[src/rtl/seg_pkg.sv]
// seg_pkg: shared segment-pattern constants and state type for the seven-segment decoder
package seg_pkg;
  localparam int SEG_W = 7;
  localparam logic [SEG_W-1:0] SEG_0     = 7'b1000000;
  localparam logic [SEG_W-1:0] SEG_1     = 7'b1111001;
  localparam logic [SEG_W-1:0] SEG_2     = 7'b0100100;
  localparam logic [SEG_W-1:0] SEG_3     = 7'b0110000;
  localparam logic [SEG_W-1:0] SEG_4     = 7'b0011001;
  localparam logic [SEG_W-1:0] SEG_5     = 7'b0010010;
  localparam logic [SEG_W-1:0] SEG_6     = 7'b0000010;
  localparam logic [SEG_W-1:0] SEG_7     = 7'b1111000;
  localparam logic [SEG_W-1:0] SEG_8     = 7'b0000000;
  localparam logic [SEG_W-1:0] SEG_9     = 7'b0011000;
  localparam logic [SEG_W-1:0] SEG_BLANK = 7'h7F;
  typedef enum logic {SETTLE, STABLE} state_t;
endpackage

[src/rtl/seg_lookup.sv]
// seg_lookup: maps an active-low gfedcba pattern back to its digit
module seg_lookup
  import seg_pkg::*;
(
  input  logic [SEG_W-1:0] pattern,
  output logic [3:0]       digit,
  output logic             hit,
  output logic             blank
);
  // table match; hit is cleared for anything that is not a legal digit
  always_comb begin
    digit = 4'd0;
    hit   = 1'b1;
    case (pattern)
      SEG_0:   digit = 4'd0;
      SEG_1:   digit = 4'd1;
      SEG_2:   digit = 4'd2;
      SEG_3:   digit = 4'd3;
      SEG_4:   digit = 4'd4;
      SEG_5:   digit = 4'd5;
      SEG_6:   digit = 4'd6;
      SEG_7:   digit = 4'd7;
      SEG_8:   digit = 4'd8;
      SEG_9:   digit = 4'd9;
      default: hit = 1'b0;
    endcase
  end
  assign blank = pattern == SEG_BLANK;
endmodule

[src/rtl/seven_seg_decoder.sv]
// seven_seg_decoder: deglitches a segment bus and decodes each new stable pattern to a digit
module seven_seg_decoder
  import seg_pkg::*;
#(
  parameter int STABLE_CYCLES = 4,
  parameter int ERR_CNT_W     = 8
) (
  input  logic                 clk,
  input  logic                 rst,
  input  logic [SEG_W-1:0]     seg_in,
  output logic [3:0]           digit_out,
  output logic                 digit_valid,
  input  logic                 digit_ready,
  output logic                 err_pulse,
  output logic [ERR_CNT_W-1:0] err_count,
  output logic                 overrun,
  input  logic                 overrun_clr
);
  localparam logic [7:0] N = 8'(STABLE_CYCLES);
  logic [SEG_W-1:0] s_reg, last;
  logic [7:0]       cnt, cnt_nxt;
  state_t           state;
  logic [3:0]       lk_digit;
  logic             lk_hit, lk_blank, changed, accept, fresh, free, load, drop, bad;
  seg_lookup u_lookup (.pattern(seg_in), .digit(lk_digit), .hit(lk_hit), .blank(lk_blank));
  // acceptance happens once per run, on the edge the counter first reaches N
  always_comb begin
    changed = seg_in != s_reg;
    cnt_nxt = changed ? 8'd1 : (cnt == N) ? cnt : cnt + 8'd1;
    accept  = state == SETTLE && cnt_nxt == N;
    fresh   = accept && seg_in != last;
    free    = !digit_valid || digit_ready;
    load    = fresh && lk_hit && free;
    drop    = fresh && lk_hit && !free;
    bad     = fresh && !lk_hit && !lk_blank;
  end
  // sampler, FSM, output slot and error bookkeeping
  always_ff @(posedge clk or posedge rst) begin
    if (rst) begin
      s_reg       <= SEG_BLANK;
      cnt         <= 8'd0;
      state       <= SETTLE;
      last        <= SEG_BLANK;
      digit_out   <= 4'd0;
      digit_valid <= 1'b0;
      err_pulse   <= 1'b0;
      err_count   <= '0;
      overrun     <= 1'b0;
    end else begin
      s_reg       <= seg_in;
      cnt         <= cnt_nxt;
      state       <= accept ? STABLE : (state == STABLE && changed) ? SETTLE : state;
      last        <= fresh ? seg_in : last;
      digit_out   <= load ? lk_digit : digit_out;
      digit_valid <= load || (digit_valid && !digit_ready);
      err_pulse   <= bad;
      err_count   <= (bad && !(&err_count)) ? err_count + ERR_CNT_W'(1) : err_count;
      overrun     <= drop || (overrun && !overrun_clr);
    end
  end
endmodule

[config.mk]
export PLATFORM = ihp-sg13g2
export DESIGN_NAME = seven_seg_decoder
export DESIGN_NICKNAME = d
export VERILOG_FILES = /design/src/rtl/seg_pkg.sv /design/src/rtl/seg_lookup.sv /design/src/rtl/seven_seg_decoder.sv
export SDC_FILE = /design/constraint.sdc
export NUM_CORES = 1
export LEC_CHECK = 0
export ABC_AREA = 1
export BUFFER_PORTS_ARGS = -buffer_cell sg13g2_buf_2
export CAP_MARGIN = 20
export CORE_UTILIZATION = 25
export CTS_CLUSTER_DIAMETER = 100
export DETAILED_ROUTE_END_ITERATION = 6
export SLEW_MARGIN = 20
export SYNTH_ARGS = -nofsm -noshare
export SYNTH_HDL_FRONTEND = slang
export SYNTH_HIERARCHICAL = 1
export SYNTH_SLANG_ARGS = --single-unit
[constraint.sdc]
create_clock -name clk -period 2.6 [get_ports clk]
set_input_delay 0.26 -clock clk [delete_from_list [all_inputs] [get_ports clk]]
set_output_delay 0.26 -clock clk [all_outputs]
set_load 0.05 [all_outputs]
==> impl_results.md, run 1 <==
* Status: completed
* Slew @ Worst Pin at 262 ps
* Final period utilization at 0.707
* Slew margin rel. at 0.895
* Post-CTS setup buffer count at 0
* Syn-to-layout area delta at 11.7%
* Syn Nets at approximately 270
* DP Area at between 4000 and 5000 um^2
* Max-slew violations at 0
* Number of global-route vias before repair at 1662
* Share of the synthesized area in the top cell type at 0.500
* GR peak layer: Metal2
* # clock sinks at 38
* Metal3 Usage GRT at 0.0537
* Endpoints failing setup at 0
* Total Routed Length at 6.13 mm
* Post-synth cell types at 25
* Synth area leaders: dfrbpq_1 (50%), nand2_1 (11%), nor2_1 (6.8%)
* Clock Skews at 3.65 ps
* Tapcell Cnt at 0
* WL per Instance at roughly 20 um
* CTS tree: built
* Routed vias at 1679
* Syn_area_per_cell at between 10 and 15 um^2
* Reg-to-Reg Start: cnt[0]$_DFF_PP0_
* Row count at 31
* Share of cells above drive strength 1 at 0.142
* Metal2 usage at 0.0968
* Synthesized cell area at 3720 um^2
* Hold crit path type: in2reg
* Wire length of the first global-routing pass at ~10 mm
* Initial core utilization at 0.262
* First-pass DRT Iterations at 4
* Storage element area at 1860 um^2
* Tot Pwr at 1.10 mW
* CTS max path bufs at 2
* Max Fanout on Critical Path at 8
* Placer Congestion at 0.461
* Yosys reg bits at 38
* Top post-synthesis cells by count: nand2_1 (55), dfrbpq_1 (38), nor2_1 (35)
* Clock transition at path regs at around 40 ps
* Leakage at 640 nW
* Count leader, synth: nand2_1
* FF-to-FF path depth at 11
* Die Span Y at 157 um
* CP Launch Type: register
* CP endpoint: err_count[3]$_DFFE_PP0P_
* Unrepaired setup endpoints after global routing: false
* Via density at 5.56
* 1st-iter DRT viols at between 100 and 150
* Clock root cell: buf_4
* Biggest regs: cnt (8), err_count (8)
* Initial antenna violation count at 0
* Power per cell area at 263 nW/um^2
* Die width at 157 um
* Multi-input logic area at 1660 um^2
* Num CTS Buffers at 9
* Number of remaining DRC errors at 0
* CORE AREA at 14200 um^2
* Setup TNS at 0 ps
* Final Net Count at 313
* Total of max-cap violations at 0
* Max VDD drop at 1.94 mV
* Post-cts sizing count at 0
* Grt ovf at 0
* Max-fanout violation count at 0
* RR Endpoint: err_count[3]$_DFFE_PP0P_
* Hold_ws at 145 ps
* Required time of the critical path at 2710 ps
* CP Capture Type: register
* Finished Core Util at 0.292
* Period minus WS final at roughly 1800 ps
* PortBufs at 25
* Largest net degree at the start of global routing at 9
* CTS H-tree depth at 3
* Ys flop type: dfrbpq_1
* CTS Hold Bufs at 0
* R2r setup slk at 760 ps
* Metal4 GRT Util at 0
* ANT cells at 0
* Cells after Synth at 256
* Sequential share of the synthesized area at 0.500
* Final hold vios at 0
* Synth Warn # at 4
* Critical Path Start: cnt[0]$_DFF_PP0_
* CP Class: reg2reg
* I/O pin cnt at 26
* Final instance area at 4160 um^2
* Die area at around 25000 um^2
* Skew-Pair Late Insertion Delay at 220 ps
* Arrival time worst endpoint at 1950 ps
* Antenna-violating nets left at 0
* Leading area contributor after synthesis: dfrbpq_1
* Hpwl dp at about 5.0 mm
* Highest clock rate at about 0.54 GHz
* Global Route Usage Sum at 0.0365
* Fillers at 981
## how the worst min path moves through the flow
stage / startpoint / to / cells after the start
final: seg_in[2] / s_reg[2]$_DFF_PP1_ / 2
after global routing: seg_in[2] / s_reg[2]$_DFF_PP1_ / 2
after CTS: seg_in[2] / s_reg[2]$_DFF_PP1_ / 2
after detailed placement: digit_out[2]$_DFFE_PP0P_ / digit_out[2]$_DFFE_PP0P_ / 2
after global placement: overrun$_DFF_PP0_ / overrun$_DFF_PP0_ / 2
after floorplan: last[2]$_DFFE_PP1P_ / last[2]$_DFFE_PP1P_ / 2
## power by group
part | switching [mW] | total, mW | internal [mW]
combinational | 0.0323 | 0.0526 | 0.0202
clock | 0.128 | 0.257 | 0.129
sequential | 0.00227 | 0.786 | 0.784
total | 0.162 | 1.10 | 0.933
## metrics by stage
stage | worst slack [ps] | instances
global route | 499 | 302
detailed placement | 605 | 291
CTS | 749 | 302
global placement | 684 | 291
floorplan | 1210 | 256
finish | 761 | 302
## placed cells by master, fill, tap and decap left out
cell type  count
buf_1         13
or2_1          2
nor4_1         1
nand3b_1       3
nor3_2         1
nand2b_1       5
buf_4          9
nand2_2        1
a22oi_1        1
and2_1         1
nand2_1       55
buf_2         25
nor2_2         5
nor3_1         3
inv_2          1
xnor2_1        8
nand4_1       12
inv_1         34
a21oi_1        5
nor2_1        35
dfrbpq_1      38
nand3_1       18
nand2b_2       1
o21ai_1       10
nor2b_1        3
xor2_1        12
## routing by layer
metal | up-vias | wire [um]
Metal4 | 0 | 64
Metal1 | 935 | -
Metal3 | 12 | 2500
Metal2 | 732 | 3570
Metal5 | - | 0
## cell families after synthesis
family | share of synthesized area
DFF | 0.500
AOI/OAI and AO/OA | 0.0394
xor gates and xnor gates | 0.0779
and+or+nand+nor | 0.327
buffers and inverters | 0.0555
## area by class of cell
type | instances | share of cell area
Inverter | 33 | 0.0436
Clock buffer | 9 | 0.0314
Clock inverter | 2 | 0.00262
Multi-Input combinational cell | 182 | 0.398
Sequential cell | 38 | 0.447
Timing Repair Buffer | 38 | 0.0772
## critical path: stages (launching register included)
cell      delay (ps)
dfrbpq_1         220
nand3_1          160
nor2_2           140
nand4_1          190
nand3_1          100
nand3_1          110
nor3_2           180
buf_1            170
buf_1            170
nand3_1          180
nand2_1           70
nand2_1           50
Note: power is estimated with default switching activity, not from simulation.
==> run 2, diff against run 1 <==
==> constraint.sdc (replaced) <==
create_clock -name clk -period 1.9 [get_ports clk]
set_input_delay 0.19 -clock clk [delete_from_list [all_inputs] [get_ports clk]]
set_output_delay 0.19 -clock clk [all_outputs]
set_load 0.05 [all_outputs]
==> impl_results.md, run 2 (synthesis gave the netlist of run 1 again) <==
* Global Route Usage Sum at 0.0363
* Total Routed Length at ~6.2 mm
* PortBufs at 25
* Die area at roughly 25000 um^2
* Required time of the critical path at 2010 ps
* Net Sw Power at 234 uW
* Critical path's most frequent cell: nand3_1
* Die Span Y at 157 um
* Max-fanout violation count at 0
* Status: completed
* R2r setup slk at 230 ps
* CTS max path bufs at 2
* Min-Delay Path Depth at 2
* CTS tree: built
* Clock transition at path regs at ~40 ps
* CTS H-tree depth at 3
* Share of cells above drive strength 1 at 0.145
* DP Area at roughly 4000 um^2
* Tot Pwr at 1.51 mW
* Total of max-cap violations at 0
* I/O pin cnt at 26
* FF-to-FF path depth at 10
* Wire length of the first global-routing pass at ~10 mm
* Hold_ws at 124 ps
* Hpwl dp at 4.90 mm
* 1st-iter DRT viols at 70
* Slew @ Worst Pin at 270 ps
* CTS Hold Bufs at 0
* # clock sinks at 38
* Wl on Metal2 at 3.58 mm
* Hold worst-path end: s_reg[5]$_DFF_PP1_
* Max VDD drop at 3.40 mV
* Die width at between 150 and 200 um
* Logic pwr share at 0.048
* Row count at 31
* Syn-to-layout area delta at 12.2%
* Clock root cell: buf_4
* Final instance area at about 4200 um^2
* Flop pwr share at 0.712
* Max stage delay on crit path at 220 ps
* CP Launch Type: register
* Endpoints failing setup at 0
* Hold crit path type: in2reg
* ANT cells at 0
* Highest clock rate at about 0.6 GHz
* Num CTS Buffers at 9
* Number of global-route vias before repair at about 1700
* Period minus WS final at 1670 ps
* RR Endpoint: err_count[2]$_DFFE_PP0P_
* Leakage at 638 nW
* Delay-heaviest family, CP: simple AND/OR/NAND/NOR gates
* First-pass DRT Iterations at 4
* Hold Crit Start: seg_in[5]
* Commonest non-fill, non-tap cell in the layout: nand2_1
* CP cell instances: nand3_1 > nor2_2 > nand4_1 > nand3_1 > nand3_1 > nor3_2 > buf_1 > buf_1 > nand4_1 > nand2_1
* Final hold vios at 0
* Number of remaining DRC errors at 0
* Post-cts sizing count at 0
* Placer Congestion at 0.461
* Pint at 1.28 mW
* Clock Skews at 6.89 ps
* Final period utilization at 0.879
* Power share of the clock group at 0.240
* Slowest cell on the critical path: dfrbpq_1
* WL Metal4 at 45 um
* Initial core utilization at 0.262
* CORE AREA at 14200 um^2
* Via density at 5.54
* Initial antenna violation count at 0
* WL per Instance at 20.5 um
* CP Class: reg2reg
* Antenna-violating nets left at 0
* Finished Core Util at 0.294
* Slew margin rel. at 0.892
* Largest net degree at the start of global routing at 9
* Switching Share at 0.155
* Biggest regs: cnt (8), err_count (8)
* Max Fanout on Critical Path at 8
* Post-CTS setup buffer count at 0
* Skew-Pair Late Insertion Delay at 230 ps
* Reg-to-Reg Start: cnt[0]$_DFF_PP0_
* Commonest non-fill, non-tap cells in the layout: nand2_1 (55), dfrbpq_1 (38), nor2_1 (35), inv_1 (34), buf_2 (26)
* Routed vias at 1684
* Tapcell Cnt at 0
* Setup TNS at 0 ps
* Grt ovf at 0
* Max-slew violations at 0
* Power per cell area at 362 nW/um^2
* CP Capture Type: register
* Unrepaired setup endpoints after global routing: false
* Arrival time worst endpoint at roughly 1800 ps
* Final Net Count at 315
* Worst Path Buf+Inv at 2
* Metal3 Wirelength at 2.60 mm
[run 2: cell type report]
class                           count  area [um^2]
Clock inverter                      2         10.9
Clock buffer                        9          131
Multi-Input combinational cell    182         1660
Timing Repair Buffer               40          337
Inverter                           33          181
Fill cell                         986        10100
Sequential cell                    38         1860
[run 2: worst max path at each step]
stage                                 from                  endpoint  slack [ps]  cells after the start
after global routing      cnt[0]$_DFF_PP0_  err_count[1]$_DFFE_PP0P_          10                     10
after floorplan           cnt[0]$_DFF_PP0_  err_count[1]$_DFFE_PP0P_         510                     10
after global placement           seg_in[2]  err_count[4]$_DFFE_PP0P_         270                     12
after detailed placement         seg_in[4]  err_count[1]$_DFFE_PP0P_         220                     12
final                     cnt[0]$_DFF_PP0_  err_count[2]$_DFFE_PP0P_         230                     10
after CTS                 cnt[0]$_DFF_PP0_  err_count[2]$_DFFE_PP0P_         210                     10
[run 2: per-layer routing]
| metal | GRT usage | up-vias | share of wire |
|---|---|---|---|
| Metal1 | - | 941 | - |
| Metal2 | 0.0952 | 727 | 0.57 |
| Metal3 | 0.0544 | 16 | 0.42 |
| Metal4 | 0 | 0 | 0.0072 |
| Metal5 | 0 | - | 0 |
[run 2: worst register-to-register path, stage delays in order (launching register included)]
cell and delay (ps):
dfrbpq_1 220, nand3_1 160, nor2_2 140, nand4_1 180, nand3_1 110, nand3_1 120
nor3_2 110, buf_1 170, buf_1 170, nand4_1 120, nand2_1 60
[run 2: power by group through the flow]
stage | combinational, mW | sequential (mW) | clock, mW
after CTS | 0.0729 | 1.08 | 0.376
after floorplan | 0.0417 | 1.09 | 0
after global routing | 0.0812 | 1.07 | 0.406
after global placement | 0.0713 | 1.09 | 0
after detailed placement | 0.0727 | 1.09 | 0
final | 0.0725 | 1.08 | 0.364
[run 2: stage by stage]
step / std cells / setup slack (ps)
2_1_floorplan: 256 / 508
3_3_place_gp: 293 / 273
3_5_place_dp: 293 / 223
4_1_cts: 304 / 208
5_1_grt: 304 / 13.2
6_report: 304 / 231
==> run 3, diff against run 2 <==
--- a/config.mk
+++ b/config.mk
@@ -11,6 +11,8 @@
 export CORE_UTILIZATION = 25
 export CTS_CLUSTER_DIAMETER = 100
 export DETAILED_ROUTE_END_ITERATION = 6
+export PLACE_DENSITY = 0.48
+export SKIP_CTS_REPAIR_TIMING = 1
 export SLEW_MARGIN = 20
 export SYNTH_ARGS = -nofsm -noshare
 export SYNTH_HDL_FRONTEND = slang
==> impl_results.md, run 3 (synthesis gave the netlist of run 1 again) <==
* Slew margin rel. at 0.895
* CP cell instances: nand3_1 > nor2_2 > nand4_1 > nand3_1 > nand3_1 > nor3_2 > buf_1 > nand3_1 > nand2_1 > nand2_1
* Syn-to-layout area delta at 13.6%
* Commonest non-fill, non-tap cells in the layout: nand2_1 (55), dfrbpq_1 (38), nor2_1 (35), inv_1 (34), buf_2 (27)
* 1st-iter DRT viols at 44
* Status: completed
* Die Span Y at 157 um
* Final period utilization at 0.865
* PortBufs at 25
* CTS H-tree depth at 3
* Logic pwr share at 0.049
* Metal2 usage at 0.0931
* Final instance area at about 4200 um^2
* RR Endpoint: err_count[0]$_DFFE_PP0P_
* Power per cell area at 357 nW/um^2
* Storage element area at about 1900 um^2
* Max Fanout on Critical Path at 5
* Clock Skews at 6.69 ps
* ANT cells at 0
* Die width at roughly 160 um
* Pint at roughly 1.3 mW
* WL Metal4 at 91 um
* Max-fanout violation count at 0
* Max stage delay on crit path at ~220 ps
* Wire length of the first global-routing pass at approximately 10 mm
* Max VDD drop at 5.17 mV
* Worst Path Buf+Inv at 1
* Critical path's most frequent cell: nand3_1
* Metal4 GRT Util at 0
* Antenna-violating nets left at 0
* Biggest regs: cnt (8), err_count (8)
* Num CTS Buffers at 9
* I/O pin cnt at 26
* Number of global-route vias before repair at 1824
* Share of cells above drive strength 1 at 0.145
* Switching Share at 0.154
* Skew-Pair Late Insertion Delay at roughly 220 ps
* Number of remaining DRC errors at 0
* Wl on Metal2 at 3.37 mm
* Flop pwr share at 0.712
* Max-slew violations at 0
* Delay-heaviest family, CP: simple AND/OR/NAND/NOR gates
* Hold worst-path end: overrun$_DFF_PP0_
* Final cell count without fillers at slightly above 300
* Final hold vios at 0
* CP Class: reg2reg
* Period minus WS final at 1640 ps
* Arrival time worst endpoint at 1750 ps
* CORE AREA at 14200 um^2
* Grt ovf at 0
* Unrepaired setup endpoints after global routing: false
* Slew @ Worst Pin at 264 ps
* GR peak layer: Metal2
* FF-to-FF path depth at 10
* CTS max path bufs at 2
* Initial core utilization at 0.262
* Via density at roughly 5.5
* Total of max-cap violations at 0
* Tapcell Cnt at 0
* Placer Congestion at 0.481
* Metal3 Wirelength at 2.84 mm
* First-pass DRT Iterations at 4
* Commonest non-fill, non-tap cell in the layout: nand2_1
* DP Area at 4060 um^2
* Clock transition at path regs at 40 ps
* Total Routed Length at 6.31 mm
* CTS tree: built
* Fillers at 990
* Slowest cell on the critical path: dfrbpq_1
* CP Capture Type: register
* Row count at 31
* Reg-to-Reg Start: cnt[0]$_DFF_PP0_
* Clock root cell: buf_4
* R2r setup slk at 260 ps
* Global Route Usage Sum at 0.0378
* WL per Instance at 20.3 um
* Power share of the clock group at 0.239
* Endpoints failing setup at 0
* Placed Instances at 296
* # clock sinks at 38
* Routed vias at 1719
* Min-Delay Path Depth at 3
* Hold Crit Start: overrun_clr
* Metal3 Usage GRT at 0.0614
* Required time of the critical path at 2000 ps
* Setup TNS at 0 ps
* Highest clock rate at 0.609 GHz
* Die area at 24700 um^2
* Initial antenna violation count at 0
* CP Launch Type: register
* Largest net degree at the start of global routing at 9
* Final Net Count at 322
* Hold crit path type: in2reg
* Leakage at 635 nW
* Net Sw Power at about 230 uW
* Multi-input logic area at 1660 um^2
* Hpwl dp at around 4.9 mm
==> run 3: power groups by stage <==
stage	clock network [mW]	logic, mW	registers, mW
after floorplan	0	0.0417	1.09
after global placement	0	0.0758	1.09
after detailed placement	0	0.0752	1.09
after CTS	0.381	0.0755	1.07
after global routing	0.409	0.0844	1.07
final	0.362	0.0742	1.08
==> run 3: metrics by stage <==
stage / power (mW) / hold WS, ps / setup WS, ps / utilization
floorplan: 1.13 / 241 / 508 / -
global placement: 1.16 / 277 / 262 / 0.285
detailed placement: 1.16 / 279 / 222 / 0.285
CTS: 1.53 / 128 / 207 / 0.295
global route: 1.57 / 126 / 41.9 / 0.297
finish: 1.51 / 148 / 257 / 0.297
==> run 3: cell type report <==
| cell class | count | share of cell area |
|---|---|---|
| clock buffer | 9 | 0.0309 |
| multi-input combinational | 182 | 0.392 |
| inverter | 33 | 0.0429 |
| timing repair buffer | 47 | 0.0922 |
| sequential | 38 | 0.440 |
| clock inverter | 2 | 0.00257 |
==> run 3: per-layer routing <==
layer / vias up / part of all wire
Metal5: - / 0.0011
Metal4: 2 / 0.014
Metal3: 18 / 0.45
Metal2: 742 / 0.53
Metal1: 957 / -
==> run 3: worst max path at each step <==
stage | from | endpoint | cells after the start
after detailed placement | seg_in[2] | err_count[3]$_DFFE_PP0P_ | 12
after global routing | cnt[0]$_DFF_PP0_ | err_count[0]$_DFFE_PP0P_ | 10
after global placement | seg_in[3] | err_count[1]$_DFFE_PP0P_ | 12
after floorplan | cnt[0]$_DFF_PP0_ | err_count[1]$_DFFE_PP0P_ | 10
after CTS | cnt[0]$_DFF_PP0_ | err_count[0]$_DFFE_PP0P_ | 10
final | cnt[0]$_DFF_PP0_ | err_count[0]$_DFFE_PP0P_ | 10
==> run 3: worst reg2reg max path: stages, from the launching register on <==
cell      delay, ps
dfrbpq_1        220
nand3_1         150
nor2_2          140
nand4_1         180
nand3_1         100
nand3_1         120
nor3_2          200
buf_1           140
nand3_1         150
nand2_1          70
nand2_1          50
